$ cat config.mk
export PLATFORM = ihp-sg13g2
export DESIGN_NAME = neuron_buffer_scheduler
export DESIGN_NICKNAME = d
export VERILOG_FILES = /design/src/rtl/neuron_buffer_scheduler.sv
export SDC_FILE = /design/constraint.sdc
export NUM_CORES = 1
export LEC_CHECK = 0
export ABC_AREA = 1
export BUFFER_PORTS_ARGS = -buffer_cell sg13g2_buf_2
export CORE_ASPECT_RATIO = 1.5
export CORE_UTILIZATION = 45
export DETAILED_ROUTE_END_ITERATION = 12
export GPL_TIMING_DRIVEN = 0
export PLACE_DENSITY = 0.64
export SYNTH_ARGS = -nofsm -noshare
export SYNTH_HDL_FRONTEND = slang
export SYNTH_SLANG_ARGS = --single-unit
export TNS_END_PERCENT = 20
$ cat constraint.sdc
create_clock -name clk -period 2.3 [get_ports clk]
set_input_delay 0.23 -clock clk [delete_from_list [all_inputs] [get_ports clk]]
set_output_delay 0.23 -clock clk [all_outputs]
set_load 0.005 [all_outputs]
$ cat src/rtl/neuron_buffer_scheduler.sv
// Ping-pong neuron buffer scheduler: streams read addresses out of one buffer while
// pool results land in the other, then swaps the buffers for each layer of a run.
module neuron_buffer_scheduler #(
  parameter int A = 7,
  parameter int L = 4
) (
  input  logic         clk,
  input  logic         reset,
  input  logic         start,
  input  logic [L-1:0] numLayers,
  input  logic [A-1:0] readLen,
  input  logic [A-1:0] writeLen,
  input  logic         readReady,
  input  logic         writeValid,
  output logic         readBufferSelect,
  output logic [A-1:0] readBuffAddress,
  output logic [A-1:0] writeBuffAddress,
  output logic         readValid,
  output logic         writeEnable,
  output logic [L-1:0] layerIndex,
  output logic         busy,
  output logic         done,
  output logic         writeOverflow
);

  typedef enum logic [2:0] {
    S_IDLE,
    S_READ,
    S_DRAIN,
    S_SWAP,
    S_DONE
  } state_t;

  state_t       state_q, state_d;
  logic [L-1:0] num_layers_q, num_layers_d;
  logic [A-1:0] read_len_q, read_len_d;
  logic [A-1:0] write_len_q, write_len_d;
  logic [A-1:0] read_addr_q, read_addr_d;
  logic [A-1:0] write_addr_q, write_addr_d;
  logic [L-1:0] layer_q, layer_d;
  logic         sel_q, sel_d;
  logic         ovf_q, ovf_d;

  logic         read_valid;
  logic         write_active;
  logic         write_en;

  // NOTE: every _d gets its current _q value first, so no path through the case
  // leaves a signal unassigned and no latch is inferred.
  always_comb begin
    state_d      = state_q;
    num_layers_d = num_layers_q;
    read_len_d   = read_len_q;
    write_len_d  = write_len_q;
    read_addr_d  = read_addr_q;
    write_addr_d = write_addr_q;
    layer_d      = layer_q;
    sel_d        = sel_q;
    ovf_d        = ovf_q;

    read_valid   = (state_q == S_READ) && (read_addr_q < read_len_q);
    write_active = (state_q == S_READ) || (state_q == S_DRAIN);
    write_en     = writeValid && write_active && (write_addr_q < write_len_q);

    // The write address doubles as the count of words accepted this layer.
    if (write_en) begin
      write_addr_d = write_addr_q + A'(1);
    end
    if (writeValid && write_active && !(write_addr_q < write_len_q)) begin
      ovf_d = 1'b1;
    end

    case (state_q)
      S_IDLE: begin
        if (start) begin
          if (numLayers != '0) begin
            state_d      = S_READ;
            num_layers_d = numLayers;
            read_len_d   = readLen;
            write_len_d  = writeLen;
            read_addr_d  = '0;
            write_addr_d = '0;
            layer_d      = '0;
            ovf_d        = 1'b0;
          end else begin
            state_d = S_DONE;
          end
        end
      end
      S_READ: begin
        if (read_len_q == '0) begin
          state_d = S_DRAIN;
        end else if (read_valid && readReady) begin
          read_addr_d = read_addr_q + A'(1);
          if (read_addr_q == read_len_q - A'(1)) begin
            state_d = S_DRAIN;
          end
        end
      end
      S_DRAIN: begin
        // Compare the post-update count so a final write in this cycle finishes the layer.
        if (write_addr_d == write_len_q) begin
          state_d = S_SWAP;
        end
      end
      S_SWAP: begin
        sel_d        = ~sel_q;
        read_addr_d  = '0;
        write_addr_d = '0;
        if (layer_q == num_layers_q - L'(1)) begin
          state_d = S_DONE;
        end else begin
          layer_d = layer_q + L'(1);
          state_d = S_READ;
        end
      end
      S_DONE: begin
        state_d = S_IDLE;
      end
      default: begin
        state_d = S_IDLE;
      end
    endcase
  end

  // NOTE: state registers use non-blocking assignments so every flop samples the
  // values from before the edge, independent of statement order.
  always_ff @(posedge clk) begin
    if (reset) begin
      state_q      <= S_IDLE;
      num_layers_q <= '0;
      read_len_q   <= '0;
      write_len_q  <= '0;
      read_addr_q  <= '0;
      write_addr_q <= '0;
      layer_q      <= '0;
      sel_q        <= 1'b0;
      ovf_q        <= 1'b0;
    end else begin
      state_q      <= state_d;
      num_layers_q <= num_layers_d;
      read_len_q   <= read_len_d;
      write_len_q  <= write_len_d;
      read_addr_q  <= read_addr_d;
      write_addr_q <= write_addr_d;
      layer_q      <= layer_d;
      sel_q        <= sel_d;
      ovf_q        <= ovf_d;
    end
  end

  // Strobes are forced low during the reset cycle even though state updates only at the edge.
  assign readValid        = read_valid && !reset;
  assign writeEnable      = write_en && !reset;
  assign busy             = (state_q != S_IDLE) && !reset;
  assign done             = (state_q == S_DONE) && !reset;
  assign readBufferSelect = sel_q;
  assign readBuffAddress  = read_addr_q;
  assign writeBuffAddress = write_addr_q;
  assign layerIndex       = layer_q;
  assign writeOverflow    = ovf_q;

endmodule

# Word level (Yosys, flattened, before mapping)
# Cells that the tools add are included.
# totals
reg_bits,41
rom_bits,0
mem_bits_rw,0
memories,0
latch_bits,0
output_inout_bits,24
# classes
n_reduce_logical,22
n_bitwise,1
shifts,0
magnitude_cmp,2
muxes,25
n_div,0
n_eq_ne,15
n_addsub,5
multipliers,0
# ops
cell,count
$mux 7,7
$mux 3,7
$pmux 7 s3,1
$add 7x1->7 const B,2
$eq 7x7->1,2
$lt 7x7->1,2
$pmux 7 s2,1
$mux 4,3
$pmux 3 s4,1
$logic_and 1x1->1,9
$ne 2x2->1 const B,4
$pmux 4 s2,1
$reduce_and 4->1,2
$logic_not 7->1,1
$sub 7x1->7 const B,1
$eq 3x2->1 const B,2
$ne 3x1->1 const B,2
$reduce_bool 3->1,2
$reduce_and 5->1,1
$add 4x1->4 const B,1
$eq 4x4->1,1
$mux 1,4
$ne 2x1->1 const B,2
$reduce_bool 4->1,1
other kinds (9),10

# Logic depth before layout (Yosys ltp)
# logic_depth
word_depth,8
mapped_depth,21
mapped_depth_nobuf,21

# Worst setup path before layout
# Ideal clock, no wire load.
# synth_timing
path_kind,register to register
startpoint,"register write_addr_q[2], in the netlist writeBuffAddress[2]"
endpoint,register state_q[0]
slack_ns,0.752
synth_period_minus_slack_ns,1.548
setup_time_ns,0.126
t_arrival_ns,1.421
path_stages_with_launch,22
cell_sequence,dfrbpq_1 > inv_4 > nor2_2 > nor2_2 > nand2_2 > nand2_2 > nand2_2 > nand2_2 > nand2_2 > nand2_2 > nand3_1 > nor2b_2 > nand3_1 > nor2_2 > nand2_2 > nand2_2 > nand2_2 > nand2_1 > nand3_1 > nand2_1 > nand3_1 > a21oi_1
# synth_via
elab_chain_len,6
elab_cells_between_ends,7
cone_classes,1 x add/sub; 1 x order compare; 2 x eq/ne; 1 x mux; 2 x reduce/logical
# synth_rtl
item,line_no,source
start: declaration,39,"logic [A-1:0] write_addr_q, write_addr_d;"
start signal: assignment,145,write_addr_q <= write_addr_d;
$lt 7x7->1,63,write_en = writeValid && write_active && (write_addr_q < write_len_q);
$logic_and 1x1->1,63,
$mux 7 (*),66,if (write_en) begin
$eq 7x7->1 (*),102,if (write_addr_d == write_len_q) begin
$ne 2x1->1 (no line) (*),n/a,
$reduce_and 4->1 (no line) (*),n/a,
end signal: assignment,140,state_q <= state_d;
end: declaration,34,"state_t state_q, state_d;"
# Every way passes the cells marked *; elsewhere a longest branch is shown, timed or not.
# A chain may end at the register's enable or synchronous reset.

# Worst setup path after layout
# Ends and elaborated chain as after synthesis.

==> metrics.md <==
| Metric | Value |
|---|---|
| Status | `finished, final reports clean` |
| Area growth syn-to-layout | `20.8%` |
| IO Pins | `47` |
| Placed Cells incl. Taps | `roughly 420` |
| Worst Path Arrival | `~2.0 ns` |
| GRT Overall Usage | `0.0735` |
| Tmin final | `just under 2 ns` |
| Gr ovfl total | `0` |
| Die width | `approximately 120 um` |
| Clk network pwr share | `0.134` |
| Distinct cells, synth | `26` |
| Routed length on Metal2 | `5520 um` |
| Non-Filler Instances | `about 440` |
| Post-CTS Hold Buffers | `0` |
| Kind of launch point of the worst setup path | `flip-flop` |
| Vias per std cell | `between 5 and 6` |
| Core Util, Final | `0.568` |
| CTS Buffer Depth | `2` |
| Sequential share of power | `0.520` |
| WL Metal4 | `a little over 70 um` |
| Achievable Freq | `just over 0.5 GHz` |
| Fraction of layout cells with a size suffix above 1 | `0.191` |
| GP Congestion | `around 0.48` |
| Post-DRT Antenna Nets | `0` |
| Nets | `around 460` |
| Mapped Cells | `330` |
| Switching Share | `0.329` |
| Clock latency on the worst-skew pair | `about 0.23 ns` |
| Largest net degree at the start of global routing | `9` |
| Root buffer cell | `buf_4` |
| Hpwl dp | `roughly 7500 um` |
| DRT Pass-1 Iters | `4` |
| Synth Area per Inst | `between 10 and 15 um2` |
| Hold Vio Cnt, Final | `0` |
| Die ar. | `~18,000 um2` |
| RSZ-0062 raised after global routing | `no` |
| Post-DR wirelength/cell | `between 20 and 25 um` |
| Resize count post-CTS | `0` |
| Worst Max-Slew Pin Slew | `around 0.25 ns` |
| CTS tree | `done` |
| Period utilisation layout | `0.842` |
| Main synth FF type | `dfrbpq_1` |
| Slew HR | `0.902` |
| Floorplan core area | `around 9400 um2` |
| Synth Cell Area | `around 4400 um2` |
| Worst Setup End Kind | `flip-flop` |
| Rows | `31` |
| Global-route wire length before repair | `about 15,000 um` |
| Share of total power in combinational logic | `0.346` |
| Initial DRC Count | `152` |
| Initial antenna violation count | `0` |
| Setup bufs post-CTS | `0` |
| Leak | `around 270 nW` |
| Total of max-cap violations | `0` |
| Final setup vio count | `0` |
| Starting density of the core | `0.470` |
| Metal3 WL | `3400 um` |
| Final Max Tran Viols | `0` |
| DRC | `0` |
| TNS Setup | `0 ns` |
| PD cells | `about 460 nW/um2` |
| Reg clk slew, reported paths | `approximately 0.05 ns` |
| Critical path type | `flip-flop to flip-flop` |
| Htree depth | `3` |
| VDD IR-drop max | `4.43 mV` |
| Register bit total from synthesis | `41` |
| Top sig layer | `Metal4` |
| ANT cells | `0` |
| Max Clock Skew | `approximately 0.0056 ns` |
| Net Sw Power | `0.000812 W` |
| Worst EP required | `around 2.4 ns` |
| Die height | `157 um` |
| Tap Count | `0` |
| Num CTS Buffers | `9` |
| Synth warn | `1` |
| Internal Power | `between 0.0015 and 0.002 W` |
| Area post-placement | `between 5000 and 6000 um2` |
| Fill count | `about 580` |
| Max-fanout violation count | `0` |
| PortBufs | `45` |
| Fin area | `around 5400 um2` |
| Vias in the first global route | `2,341` |
| Post-synthesis sequential area ratio | `0.452` |
| Crit-path max FO | `5` |
| Total wire length | `around 9000 um` |
| Vias | `approximately 2,300` |
| Clock sinks | `between 40 and 50` |
| Worst min path class | `primary input to flip-flop` |
[metrics by stage]
step	total power (W)	hold WS [ns]	setup WS, ns
floorplan	0.00188	0.290	0.752
global placement	0.00210	0.305	0.377
detailed placement	0.00215	0.311	0.368
CTS	0.00248	0.114	0.336
global route	0.00265	0.0991	0.0987
finish	0.00247	0.125	0.364
[critical path: stages (launching register included)]
cell and delay (ns):
dfrbpq_1 0.24, inv_4 0.05, nor2_2 0.04, nor2_2 0.06, nand2_2 0.06, nand2_2 0.04, nand2_2 0.05, nand2_2 0.03
nand2_2 0.07, nand2_2 0.06, nand3_1 0.18, nor2b_2 0.11, nand4_1 0.21, nor2_1 0.10, nor2_1 0.05, nor3_1 0.11
nand3_1 0.13, nand2_1 0.07, nand3_1 0.07, a21oi_1 0.07
[placed cells by master (no fill, tap or decap)]
cell	Yosys	routed
nor3_2	2	2
a22oi_1	4	4
nor4_1	2	2
nand2_1	43	43
o21ai_1	28	28
xor2_1	1	1
dfrbpq_1	41	41
nor2b_1	2	2
buf_2	0	45
xnor2_1	9	9
and2_1	2	2
nor2b_2	2	2
inv_1	44	51
a21oi_1	27	27
buf_1	7	15
nand3_1	15	15
nand2_2	13	13
tiehi	1	41
nor3_1	18	18
nor2_2	6	6
nand4_1	6	6
inv_2	4	4
nand2b_1	6	6
inv_4	2	2
a21oi_2	1	1
a21o_1	2	2
nor2_1	42	42
buf_4	0	9
[power groups by stage]
stage	clock network, W	logic [W]	registers, W
2_1_floorplan	0	0.000608	0.00127
3_3_place_gp	0	0.000812	0.00129
3_5_place_dp	0	0.000854	0.00130
4_1_cts	0.000341	0.000857	0.00128
5_1_grt	0.000371	0.000977	0.00130
6_report	0.000330	0.000854	0.00128
[metal layers]
metal	track usage	vias up
Metal4	0	0
Metal1	-	1269
Metal3	0.0944	19
Metal5	0	-
Metal2	0.218	997
[cell type report]
type,count,area (um2),share of cell area
multi-input cells,231,2090,0.389
flip-flops and latches,41,2010,0.374
repair buffers,53,466,0.0869
tie cells,41,298,0.0554
inverters,50,290,0.0541
clock buffers,9,131,0.0243
plain buffers,7,50.8,0.00946
clock inverters,7,38.1,0.00710
[sequential cells by signal (all words and copies together) (netlist names), 3 cells and up]
signal,flops
readBuffAddress,7
write_len_q,7
read_len_q,7
layerIndex,4
num_layers_q,4
state_q,3
writeBuffAddress,7
[synth_stat cells, types with 4 or more instances]
master,n,area (um2)
inv_2,4,29.0
xnor2_1,9,131
o21ai_1,28,254
nor2_1,42,305
nand4_1,6,65.3
nand3_1,15,136
nor3_1,18,163
a22oi_1,4,43.4
dfrbpq_1,41,2010
nand2b_1,6,54.4
a21oi_1,27,245
nor2_2,6,65.3
nand2_2,13,142
buf_1,7,50.8
inv_1,44,240
nand2_1,43,312
[kinds of logic after synthesis]
group,synth area share
AOI/OAI and AO/OA,0.131
buffers and inverters,0.0768
and+or+nand+nor,0.306
other,0.00163
DFF,0.452
xor gates and xnor gates,0.0327
[final timing paths]
kind	startpoint	to	slack, ns	depth (start not counted)
worst max register to register	writeBuffAddress[2]	state_q[0]	0.36	19
worst max-delay path	writeBuffAddress[2]	state_q[0]	0.36	19
worst min-delay path	reset	readBufferSelect	0.13	2
worst min register to register	writeOverflow	writeOverflow	0.32	2
Power figures use the tool's default switching activity.
